[config.mk]
export PLATFORM = ihp-sg13g2
export DESIGN_NAME = derandomizer
export DESIGN_NICKNAME = d
export VERILOG_FILES = /design/src/rtl/derandomizer.sv
export SDC_FILE = /design/constraint.sdc
export NUM_CORES = 1
export LEC_CHECK = 0
export ABC_AREA = 1
export BUFFER_PORTS_ARGS = -buffer_cell sg13g2_buf_2
export CORE_ASPECT_RATIO = 0.9
export CORE_MARGIN = 18
export CORE_UTILIZATION = 60
export CTS_CLUSTER_SIZE = 7
export DETAILED_ROUTE_END_ITERATION = 10
export PLACE_DENSITY = 0.91
export SKIP_LAST_GASP = 1
export SLEW_MARGIN = 10
export SYNTH_ARGS = -nofsm -noshare
export SYNTH_HDL_FRONTEND = slang
export SYNTH_SLANG_ARGS = --single-unit
[constraint.sdc]
create_clock -name i_clk -period 3.17 [get_ports i_clk]
set_input_delay 0.4755 -clock i_clk [delete_from_list [all_inputs] [get_ports i_clk]]
set_output_delay 0.4755 -clock i_clk [all_outputs]
set_load 0.1 [all_outputs]
[src/rtl/derandomizer.sv]
// Receive-side CCSDS derandomizer: hunts for the attached sync marker, restarts the
// Gold sequence at each frame and descrambles the payload, holding lock with a flywheel.
module derandomizer #(
    parameter int          FRAME_SYMS = 4080,
    parameter logic [31:0] ASM        = 32'h1ACFFC1D,
    parameter int          ASM_TOL    = 0,
    parameter int          MISS_LIMIT = 3
) (
    input  logic       i_clk,
    input  logic       i_reset,
    input  logic       i_valid,
    input  logic [1:0] i_sym,
    output logic       o_valid,
    output logic [1:0] o_data,
    output logic       o_sof,
    output logic       o_eof,
    output logic       o_locked,
    output logic       o_sync_err
);
    localparam int CNT_W  = $clog2(FRAME_SYMS);
    localparam int MISS_W = $clog2(MISS_LIMIT + 1);
    localparam logic [17:0]       X_INIT    = 18'h00001;
    localparam logic [17:0]       Y_INIT    = 18'h3FFFF;
    localparam logic [CNT_W-1:0]  CNT_LAST  = CNT_W'(FRAME_SYMS - 1);
    localparam logic [MISS_W-1:0] MISS_LAST = MISS_W'(MISS_LIMIT - 1);

    typedef enum logic [1:0] {HUNT, PAYLOAD, CHECK} state_t;

    function automatic logic asm_match(input logic [31:0] win);
        return $countones(win ^ ASM) <= ASM_TOL;
    endfunction

    function automatic logic [1:0] gold_sym(input logic [17:0] x, input logic [17:0] y);
        logic s1;
        s1 = (x[4] ^ x[6] ^ x[15]) ^
             (y[5] ^ y[6] ^ y[8] ^ y[9] ^ y[10] ^ y[11] ^ y[12] ^ y[13] ^ y[14] ^ y[15]);
        return {s1, x[0] ^ y[0]};
    endfunction

    function automatic logic [17:0] x_step(input logic [17:0] x);
        return {x[7] ^ x[0], x[17:1]};
    endfunction

    function automatic logic [17:0] y_step(input logic [17:0] y);
        return {y[10] ^ y[7] ^ y[5] ^ y[0], y[17:1]};
    endfunction

    state_t              state, state_nx;
    logic [31:0]         sr;
    logic [17:0]         x, y;
    logic [CNT_W-1:0]    cnt, cnt_nx;
    logic [3:0]          chk_cnt, chk_nx;
    logic [MISS_W-1:0]   miss, miss_nx;
    logic                seq_load, seq_adv;
    logic                locked_nx, err_nx, out_v, out_sof, out_eof;
    logic [31:0]         win;
    logic                match;

    // The window includes the symbol arriving now, so a marker is seen on its last symbol.
    assign win   = {sr[29:0], i_sym};
    assign match = asm_match(win);

    always_comb begin
        state_nx  = state;
        cnt_nx    = cnt;
        chk_nx    = chk_cnt;
        miss_nx   = miss;
        seq_load  = 1'b0;
        seq_adv   = 1'b0;
        locked_nx = o_locked;
        err_nx    = 1'b0;
        out_v     = 1'b0;
        out_sof   = 1'b0;
        out_eof   = 1'b0;
        if (i_valid) begin
            case (state)
                HUNT: begin
                    if (match) begin
                        state_nx  = PAYLOAD;
                        seq_load  = 1'b1;
                        cnt_nx    = '0;
                        miss_nx   = '0;
                        locked_nx = 1'b1;
                    end
                end
                PAYLOAD: begin
                    out_v   = 1'b1;
                    out_sof = (cnt == '0);
                    out_eof = (cnt == CNT_LAST);
                    seq_adv = 1'b1;
                    if (cnt == CNT_LAST) begin
                        state_nx = CHECK;
                        cnt_nx   = '0;
                        chk_nx   = '0;
                    end else begin
                        cnt_nx = cnt + 1'b1;
                    end
                end
                CHECK: begin
                    if (chk_cnt == 4'd15) begin
                        chk_nx = '0;
                        if (match) begin
                            miss_nx  = '0;
                            state_nx = PAYLOAD;
                            seq_load = 1'b1;
                        end else if (miss == MISS_LAST) begin
                            // Too many consecutive misses: give up the flywheel and re-hunt.
                            state_nx  = HUNT;
                            locked_nx = 1'b0;
                            err_nx    = 1'b1;
                            miss_nx   = '0;
                        end else begin
                            miss_nx  = miss + 1'b1;
                            state_nx = PAYLOAD;
                            seq_load = 1'b1;
                        end
                    end else begin
                        chk_nx = chk_cnt + 1'b1;
                    end
                end
                default: state_nx = HUNT;
            endcase
        end
    end

    always_ff @(posedge i_clk or posedge i_reset) begin
        if (i_reset) begin
            state      <= HUNT;
            sr         <= '0;
            x          <= X_INIT;
            y          <= Y_INIT;
            cnt        <= '0;
            chk_cnt    <= '0;
            miss       <= '0;
            o_valid    <= 1'b0;
            o_data     <= 2'b00;
            o_sof      <= 1'b0;
            o_eof      <= 1'b0;
            o_locked   <= 1'b0;
            o_sync_err <= 1'b0;
        end else begin
            state      <= state_nx;
            cnt        <= cnt_nx;
            chk_cnt    <= chk_nx;
            miss       <= miss_nx;
            o_valid    <= out_v;
            o_sof      <= out_sof;
            o_eof      <= out_eof;
            o_locked   <= locked_nx;
            o_sync_err <= err_nx;
            if (i_valid) begin
                sr <= win;
            end
            if (out_v) begin
                o_data <= i_sym ^ gold_sym(x, y);
            end
            if (seq_load) begin
                x <= X_INIT;
                y <= Y_INIT;
            end else if (seq_adv) begin
                x <= x_step(x);
                y <= y_step(y);
            end
        end
    end
endmodule
==> results of run 1 <==
cell usage after synthesis:
master	instances
sg13g2_inv_1	78
sg13g2_nor2b_2	2
sg13g2_nor2_1	51
sg13g2_buf_1	13
sg13g2_buf_8	1
sg13g2_and2_1	4
sg13g2_xor2_1	2
sg13g2_buf_2	5
sg13g2_a221oi_1	1
sg13g2_buf_16	3
sg13g2_dfrbpq_1	93
sg13g2_a22oi_1	2
sg13g2_nand4_1	2
sg13g2_nand2_2	23
sg13g2_xnor2_1	45
sg13g2_nand2b_1	8
sg13g2_nor3_2	2
sg13g2_o21ai_1	49
sg13g2_inv_2	2
sg13g2_a21oi_1	34
sg13g2_nor2b_1	4
sg13g2_nor3_1	10
sg13g2_a21oi_2	33
sg13g2_nand3b_1	1
sg13g2_nand3_1	39
sg13g2_nor2_2	7
sg13g2_nor4_1	3
sg13g2_nand2_1	177
timing repair:
action                                  4_1_cts  5_1_grt
gates resized for setup                       0        6
endpoints found under the setup margin        0       38
setup buffers                                 0        8
power breakdown:
part	internal [W]	switching [W]	total, W
combinational	0.000794	0.00133	0.00213
clock	0.000383	0.000279	0.000663
sequential	0.00201	0.000143	0.00215
layer usage:
layer / part of all wire [%] / wire length (um) / vias up / track usage, %
Metal4: 5.4 / 825 / 0 / 0.06822
Metal1: - / - / 2398 / -
Metal5: 0 / 0 / - / 0
Metal3: 38 / 5769 / 175 / 10.86
Metal2: 57 / 8721 / 2081 / 22.70
worst reg2reg max path, stage by stage, from the launching register on:
cell and delay [ps]:
sg13g2_dfrbpq_1 200, sg13g2_xnor2_1 130, sg13g2_xnor2_1 140, sg13g2_xnor2_1 160, sg13g2_xnor2_1 200, sg13g2_buf_1 120
sg13g2_nand2_2 60, sg13g2_nand2_2 50, sg13g2_xnor2_1 90, sg13g2_a21oi_2 140, sg13g2_inv_1 70, sg13g2_nand2_1 60
sg13g2_nand3_1 100, sg13g2_nand2_2 70, sg13g2_nand2_1 100, sg13g2_nand3_1 90, sg13g2_nand2_2 80, sg13g2_nor2_1 90
sg13g2_nand2_2 70, sg13g2_nand2_2 30, sg13g2_nand2_2 50, sg13g2_nor2_2 90, sg13g2_nor2b_2 70, sg13g2_nor3_2 100
sg13g2_nand2_2 90, sg13g2_nor2b_2 140, sg13g2_buf_2 200, sg13g2_a21oi_2 60
layout make-up:
cell class	instances	area, um^2
clock buffer	17	391.9
clock inverter	3	16.33
fill	775	5788
inverter	80	439.1
multi-input combinational	499	4658
sequential	93	4556
timing repair buffer	63	524.4
state kept, by name, indices dropped and copies added (netlist names):
name / cells
sr: 30
x: 18
y: 18
cnt: 12
chk_cnt: 4
miss: 2
o_data: 2
state: 2
o_eof: 1
o_locked: 1
o_sof: 1
o_sync_err: 1
o_valid: 1
worst paths after layout:
| path | start | to | slack (ps) | depth (start not counted) |
|---|---|---|---|---|
| worst max-delay path | sr[8]$_DFFE_PP0P_ | y[5]$_DFFE_PP1P_ | 190 | 27 |
| worst min-delay path | chk_cnt[1]$_DFFE_PP0P_ | chk_cnt[1]$_DFFE_PP0P_ | 280 | 2 |
| worst max register to register | sr[8]$_DFFE_PP0P_ | y[5]$_DFFE_PP1P_ | 190 | 27 |
| worst min register to register | chk_cnt[1]$_DFFE_PP0P_ | chk_cnt[1]$_DFFE_PP0P_ | 280 | 2 |
| max in group asynchronous | i_reset | y[16]$_DFFE_PP1P_ | 1930 | 5 |
| min in group asynchronous | i_reset | o_valid$_DFF_PP0_ | 460 | 2 |
per-stage QoR:
step	instance area [um^2]	setup WS [ps]	instances	utilization [%]
after floorplan	9941	487.6	694	-
after global routing	10590	-31.09	755	64.65
final	10590	192.8	755	64.65
after CTS	10510	150.5	747	64.16
after detailed placement	10100	-113.7	727	61.67
after global placement	10100	129.8	727	61.67
cell families (layout without fill, tap and decap cells):
group | count (synthesis) | after routing | synth area share (%)
xor gates and xnor gates | 47 | 47 | 6.863
AOI/OAI and AO/OA | 119 | 119 | 12.76
and+or+nand+nor | 333 | 333 | 27.12
buffers and inverters | 102 | 163 | 7.428
DFF | 93 | 93 | 45.83
cells in the final DEF (no fill, tap or decap), types with 3 or more instances in the layout:
cell type / instances
sg13g2_buf_8: 18
sg13g2_and2_1: 4
sg13g2_o21ai_1: 49
sg13g2_dfrbpq_1: 93
sg13g2_buf_2: 15
sg13g2_a21oi_2: 33
sg13g2_xnor2_1: 45
sg13g2_nand2_1: 174
sg13g2_a21oi_1: 34
sg13g2_nor3_1: 10
sg13g2_inv_1: 81
sg13g2_nor2_2: 7
sg13g2_nor2b_1: 4
sg13g2_nand3_1: 39
sg13g2_nor2_1: 51
sg13g2_buf_1: 45
sg13g2_nor4_1: 3
sg13g2_nand2b_1: 8
sg13g2_nand2_2: 26
==> flow_summary.toml, run 1 <==
[timing]
finalSetupViolations = 0
hold-worst-slack_ps = 284.1
slew-limit-headroom_pct = 87.63
tightest_slew_ps = 310.2
max_fanout_violation_count = 1
timing_hold_violations_final = 0
max_freq_ghz = 0.3359
min_period_ps = 2977
timing.setup.tns_ps = 0
final-max-slew-violation-count = 0
skew_ps = 6.171
layout_worst_path_cycle_share_pct = 93.92

[floorplanning]
die_h_um = 158.1
die_area_um2 = 27150
start_util_pct = 60.72
pin_count = 12
n_tap_cell = 0
num_rows = 32
fp.coreArea_um2 = 16370
floorplan.die.width_um = 171.7

[critical_path]
critPathRequiredTime_ps = 3380
crit_start_category = "flip-flop"
crit_buf_inv = 3
crit_arrival_ps = 3190
critical-path-slowest-cell = "sg13g2_dfrbpq_1"
timing.critical_path.fanout_max = 6
endpoint_kind = "flip-flop"
crit_path_max_incr_delay_ps = 200
crit_path_frequent_cell = "sg13g2_nand2_2"
timing.setup.critical_path_class = "flip-flop to flip-flop"
timing.critical_path.max_delay_family = "simple AND/OR/NAND/NOR gates"

[final_layout]
areaGrowthSynthToFinish_pct = 6.479
antenna_cells = 0
layout-drive-gt1-share_pct = 14.17
finish.net_count = 759

[drt]
dr_total_vias = 4654
routed_wire_length_per_instance_um = 20.29
drt_pre_antenna_iters = 5
routed_via_density = 6.164
route.antenna.remaining_nets = 0
first_iter_violations = 378
drc = 0
finalWirelength_um = 15320

[yosys]
post-synth-top-area-fraction_pct = 45.83
yosys-top-cells-area = "sg13g2_dfrbpq_1 46%, sg13g2_nand2_1 13%, sg13g2_xnor2_1 6.6%, sg13g2_a21oi_2 4.8%, sg13g2_o21ai_1 4.5%"
synth_warnings = 1
yosys.cell_types.count = 28
postSynthAreaPerCell_um2 = 14.32
largest_area_contributor_in_the_synthesized_netlist = "sg13g2_dfrbpq_1"
netlist_area_um2 = 9941
post_synth_inst_count = 694
synth_sequential_area_ratio_pct = 45.83
ff_latch_count_synth = 93
syn_nets = 699

[cts]
worst_skew_pair.late_latency_ps = 340
clock_buffers_created_by_tritoncts = 17
postCtsHoldBufs = 0
cts_tree = "done"
ctsHtreeMaxLevel = 4
clk_pin_slew_worst_paths_ps = 40
clockBufferDepth = 2
clock-sinks = 93
clockRootBuffer = "sg13g2_buf_4"

[global_routing]
first_global_vias = 4498
global_route_wire_length_before_repair_um = 25900
grt_start_max_net_pins = 17
globalRoute.totalOverflow = 0
grt_antenna_before_repair = 0
groute.usage.overall_pct = 8.045

[placed_design]
port-buffer-count = 11
hpwlAfterDp_um = 11730
finalWeightedCongestion = 0.4386

[worst_hold_path]
hp-class = "flip-flop to flip-flop"

[run_status]
violations_in_the_final_reports = "max-fanout violations"
outcome = "complete, but fails checks"

[power_and_ir_drop]
cellLeakagePower_nw = 429.7
max-vdd-ir-drop_mv = 4.740
p_total_w = 0.004940
power.density_nw_per_um2 = 466.7

[run]
cap_violations = 0
No activity file was read; power rests on OpenSTA's default activity.
==> run 2: changes to the inputs <==
CORE_MARGIN = 24   (was 18)
==> flow_summary.toml, run 2 (synthesis results as in run 1) <==
[critical_path]
r2r.worst_path.cells = 28
rr_endpoint = "x[16]$_DFFE_PP0P_"
crit_path_frequent_cell = "sg13g2_nand2_2"
timing.setup.critical_path_class = "flip-flop to flip-flop"
critical-path-slowest-cell = "sg13g2_dfrbpq_1"
endpoint_kind = "flip-flop"
r2r_path_start = "sr[8]$_DFFE_PP0P_"
crit_path_max_incr_delay_ps = 210
timing.critical_path.fanout_max = 8
crit_start_category = "flip-flop"
crit_arrival_ps = 3130
critPathRequiredTime_ps = 3390
setup_slack_reg_to_reg_ps = 260

[final_layout]
layout-drive-gt1-share_pct = 13.83
layout_top_registers = "sr: 30 flops, x: 18 flops, y: 18 flops"
largest_register_ff_count = 30
layoutNonFillerInstCount = 759
finish.net_count = 763
layout_commonest_cell = "sg13g2_nand2_1"
post-route-cell-area_um2 = 10650
final.fill_count = 716
areaGrowthSynthToFinish_pct = 7.082
antenna_cells = 0
final_cell_mix = "176 x sg13g2_nand2_1, 93 x sg13g2_dfrbpq_1, 81 x sg13g2_inv_1"
largest_register = "sr"

[worst_hold_path]
whs_path_depth = 2
hp-start = "sr[1]$_DFFE_PP0P_"
whs_endpoint = "sr[3]$_DFFE_PP0P_"
hp-class = "flip-flop to flip-flop"

[placed_design]
port-buffer-count = 11
dp_cells = 732
postPlaceCellArea_um2 = 10160
hpwlAfterDp_um = 12160
finalWeightedCongestion = 0.4531

[run]
cap_violations = 0

[drt]
routed_via_density = 6.080
routed-wl-metal3_um = 5745
route.antenna.remaining_nets = 0
dr_total_vias = 4615
drt_pre_antenna_iters = 5
finalWirelength_um = 15390
wl_metal4_um = 1122
routed_wire_length_per_instance_um = 20.27
drc = 0
first_iter_violations = 293
metal2Wirelength_um = 8509

[global_routing]
groute.usage.overall_pct = 6.952
globalRoute.totalOverflow = 0
grt_antenna_before_repair = 0
grt_start_max_net_pins = 17
first_global_vias = 4534
global_route_wire_length_before_repair_um = 26200

[timing]
max_freq_ghz = 0.3441
skew_ps = 6.587
slew-limit-headroom_pct = 90.83
timing.setup.tns_ps = 0
timing_hold_violations_final = 0
final-max-slew-violation-count = 0
finalSetupViolations = 0
hold-worst-slack_ps = 287.7
layout_worst_path_cycle_share_pct = 91.68
max_fanout_violation_count = 1
min_period_ps = 2906
tightest_slew_ps = 230.0

[floorplanning]
n_tap_cell = 0
pin_count = 12
start_util_pct = 62.67
floorplan.die.width_um = 183.7
die_area_um2 = 31250
die_h_um = 170.1
fp.coreArea_um2 = 15860
num_rows = 31

[power_and_ir_drop]
power.density_nw_per_um2 = 465.7
cellLeakagePower_nw = 399.9
max-vdd-ir-drop_mv = 4.911

[cts]
clk_pin_slew_worst_paths_ps = 40
clock-sinks = 93
cts_tree = "done"
clockRootBuffer = "sg13g2_buf_4"
clock_buffers_created_by_tritoncts = 17
clockBufferDepth = 2
ctsHtreeMaxLevel = 4
postCtsHoldBufs = 0
worst_skew_pair.late_latency_ps = 340

[run_status]
outcome = "complete, but fails checks"
violations_in_the_final_reports = "max-fanout violations"
==> run 2: critical path: cells and delay by family, from the launching register on <==
kind | cells | cell delay [ps]
and+or+nand+nor | 18 | 1290
xor gates and xnor gates | 5 | 730
buffers and inverters | 4 | 390
DFF | 1 | 210
AOI/OAI and AO/OA | 1 | 120
==> run 2: per-layer routing <==
layer	GRT usage [%]	share of wire, %	vias to the layer above
Metal5	0	0.045	-
Metal4	0.3476	7.3	2
Metal3	9.431	37	189
Metal2	19.25	55	2014
Metal1	-	-	2410
==> run 2: where the power goes <==
group	internal, W	total (W)	switching, W
Sequential	0.00201	0.00215	0.000146
Combinational	0.000806	0.00214	0.00134
Clock	0.000383	0.000661	0.000277
==> run 2: worst max path at each step <==
stage,from,to,slack (ps),depth (start not counted)
floorplan,i_sym[1],y[17]$_DFFE_PP1P_,490,33
global placement,i_sym[0],x[17]$_DFFE_PP0P_,60,27
detailed placement,i_sym[1],x[16]$_DFFE_PP0P_,-170,33
CTS,sr[8]$_DFFE_PP0P_,x[16]$_DFFE_PP0P_,40,24
global route,sr[3]$_DFFE_PP0P_,y[13]$_DFFE_PP1P_,-10,33
finish,sr[8]$_DFFE_PP0P_,x[16]$_DFFE_PP0P_,260,28
==> run 2: through the flow <==
stage	setup WS (ps)	power, W	utilization (%)
2_1_floorplan	487.6	0.003859	-
3_3_place_gp	60.25	0.004101	64.08
3_5_place_dp	-165.2	0.004263	64.08
4_1_cts	35.58	0.004935	66.66
5_1_grt	-14.46	0.005262	67.11
6_report	263.6	0.004958	67.11
==> run 2: area by class of cell <==
type / count / area [um^2] / share of cell area [%]
flip-flops and latches: 93 / 4556 / 42.80
repair buffers: 67 / 591.5 / 5.556
clock buffers: 17 / 391.9 / 3.682
clock inverters: 3 / 16.33 / 0.1534
inverters: 80 / 439.1 / 4.125
multi-input cells: 499 / 4650 / 43.68
==> run 2: repair_timing <==
item                       4_1_cts  5_1_grt
gates resized for setup          0        2
setup endpoints to repair        0       47
setup buffers                    0        7
==> run 3: changes to the inputs <==
HOLD_SLACK_MARGIN = 0.02   (was unset)
RECOVER_POWER = 50   (was unset)
==> flow_summary.toml, run 3 (synthesis results as in run 1) <==
[run_status]
outcome = "complete, but fails checks"
violations_in_the_final_reports = "max-fanout violations"

[placed_design]
place_worst_setup_slack_ps = -165.2
postPlaceCellArea_um2 = 10160
port-buffer-count = 11
hpwlAfterDp_um = 12160
finalWeightedCongestion = 0.4531

[floorplanning]
num_rows = 31
die_h_um = 170.1
floorplan.die.width_um = 183.7
pin_count = 12
n_tap_cell = 0
start_util_pct = 62.67
fp.coreArea_um2 = 15860
die_area_um2 = 31250

[critical_path]
timing.critical_path.fanout_max = 8
crit_buf_inv = 4
setup_slack_reg_to_reg_ps = 270
timing.critical_path.max_delay_family = "simple AND/OR/NAND/NOR gates"
crit_path_max_incr_delay_ps = 210
critical-path-slowest-cell = "sg13g2_dfrbpq_1"
crit_start_category = "flip-flop"
crit_path_frequent_cell = "sg13g2_nand2_2"
r2r_path_start = "sr[8]$_DFFE_PP0P_"
r2r.worst_path.cells = 28
endpoint_kind = "flip-flop"
crit_arrival_ps = 3120
cp-startpoint = "sr[8]$_DFFE_PP0P_"
timing.setup.critical_path_class = "flip-flop to flip-flop"
critPathRequiredTime_ps = 3390
rr_endpoint = "y[13]$_DFFE_PP1P_"

[drt]
routed_via_density = 6.080
drc = 0
first_iter_violations = 293
finalWirelength_um = 15410
route.antenna.remaining_nets = 0
drt_pre_antenna_iters = 5
routed_wire_length_per_instance_um = 20.30
routed-wl-metal3_um = 5754
dr_total_vias = 4615
wl_metal4_um = 1175
metal2Wirelength_um = 8477

[worst_hold_path]
whs_endpoint = "sr[3]$_DFFE_PP0P_"
hp-class = "flip-flop to flip-flop"
hp-start = "sr[1]$_DFFE_PP0P_"
whs_path_depth = 2

[timing]
skew_ps = 7.887
final_critical_path_setup_slack_ps = 266.0
finalSetupViolations = 0
slew-limit-headroom_pct = 90.73
max_freq_ghz = 0.3444
timing_hold_violations_final = 0
final-max-slew-violation-count = 0
min_period_ps = 2904
tightest_slew_ps = 232.6
layout_worst_path_cycle_share_pct = 91.61
max_fanout_violation_count = 1
timing.setup.tns_ps = 0

[power_and_ir_drop]
netSwitchingPower_w = 0.001760
share_comb_of_total_power_pct = 43.2
cellLeakagePower_nw = 399.8
max-vdd-ir-drop_mv = 4.918
internal_power_w = 0.003197
net_switching_fraction_of_the_power_pct = 35.50
pwr-share-seq_pct = 43.4
power.density_nw_per_um2 = 465.7
clock_power_share_pct = 13.3

[final_layout]
largest_register_ff_count = 30
final_cell_mix = "176 x sg13g2_nand2_1, 93 x sg13g2_dfrbpq_1, 81 x sg13g2_inv_1"
final_util_pct = 67.10
areaGrowthSynthToFinish_pct = 7.064
post-route-cell-area_um2 = 10640
final.fill_count = 717
finish.net_count = 763
layout_top_registers = "sr: 30 flops, x: 18 flops, y: 18 flops"
largest_register = "sr"
antenna_cells = 0
layout-drive-gt1-share_pct = 13.70
layout_commonest_cell = "sg13g2_nand2_1"

[cts]
cts_tree = "done"
clk_pin_slew_worst_paths_ps = 40
clockBufferDepth = 2
clock_buffers_created_by_tritoncts = 17
clock-sinks = 93
worst_skew_pair.late_latency_ps = 340
clockRootBuffer = "sg13g2_buf_4"
postCtsHoldBufs = 0
ctsHtreeMaxLevel = 4

[global_routing]
global_route_layer_with_the_greatest_usage = "Metal2"
globalRoute.totalOverflow = 0
metal4_usage_pct = 0.3476
grt_use_metal3_pct = 9.431
grt_start_max_net_pins = 17
first_global_vias = 4534
groute.usage.overall_pct = 6.952
globalRoutemetal2Util_pct = 19.25
global_route_wire_length_before_repair_um = 26200
grt_antenna_before_repair = 0

[run]
cap_violations = 0
-- run 3: per-layer routing --
metal	vias to the layer above	part of all wire [%]
Metal4	0	7.6
Metal1	2410	-
Metal3	194	37
Metal2	2011	55
Metal5	-	0
-- run 3: what timing repair did --
action / 4_1_cts / 5_1_grt
resized for setup: 0 / 2
setup buffers: 0 / 7
hold endpoints to repair: 0 / 0
endpoints found under the setup margin: 0 / 47
-- run 3: worst max-delay path by stage --
stage,endpoint,slack (ps),cells after the start
final,y[13]$_DFFE_PP1P_,270,28
after global routing,y[13]$_DFFE_PP1P_,-10,33
after CTS,x[16]$_DFFE_PP0P_,40,24
after detailed placement,x[16]$_DFFE_PP0P_,-170,33
after global placement,x[17]$_DFFE_PP0P_,60,27
after floorplan,y[17]$_DFFE_PP1P_,490,33
-- run 3: layout make-up --
type / count / area (um^2) / area share (%)
Clock buffer: 17 / 391.9 / 3.682
Timing Repair Buffer: 67 / 589.7 / 5.540
Multi-Input combinational cell: 499 / 4650 / 43.69
Inverter: 80 / 439.1 / 4.125
Clock inverter: 3 / 16.33 / 0.1534
Sequential cell: 93 / 4556 / 42.81
-- run 3: worst reg2reg max path: cells and delay by family (launching register included) --
family / cells / stage delay, ps
XOR/XNOR: 5 / 730
AND/OR/NAND/NOR: 17 / 1250
buffers and inverters: 4 / 390
AO/OA/AOI/OAI: 2 / 160
flip-flops: 1 / 210
-- run 3: power by group through the flow --
stage | sequential (W) | clock, W | combinational [W]
6_report | 0.00215 | 0.000661 | 0.00214
3_5_place_dp | 0.00217 | 0 | 0.00209
4_1_cts | 0.00215 | 0.000673 | 0.00211
5_1_grt | 0.00218 | 0.000721 | 0.00236
2_1_floorplan | 0.00222 | 0 | 0.00164
3_3_place_gp | 0.00215 | 0 | 0.00195
-- run 3: metrics by stage --
step                      hold WS, ps  power, W  std cells
final                           286.5  0.004956        759
after global routing            304.7  0.005262        759
after CTS                       290.5  0.004935        752
after detailed placement        282.0  0.004263        732
after global placement          272.5  0.004101        732
after floorplan                 261.4  0.003859        694
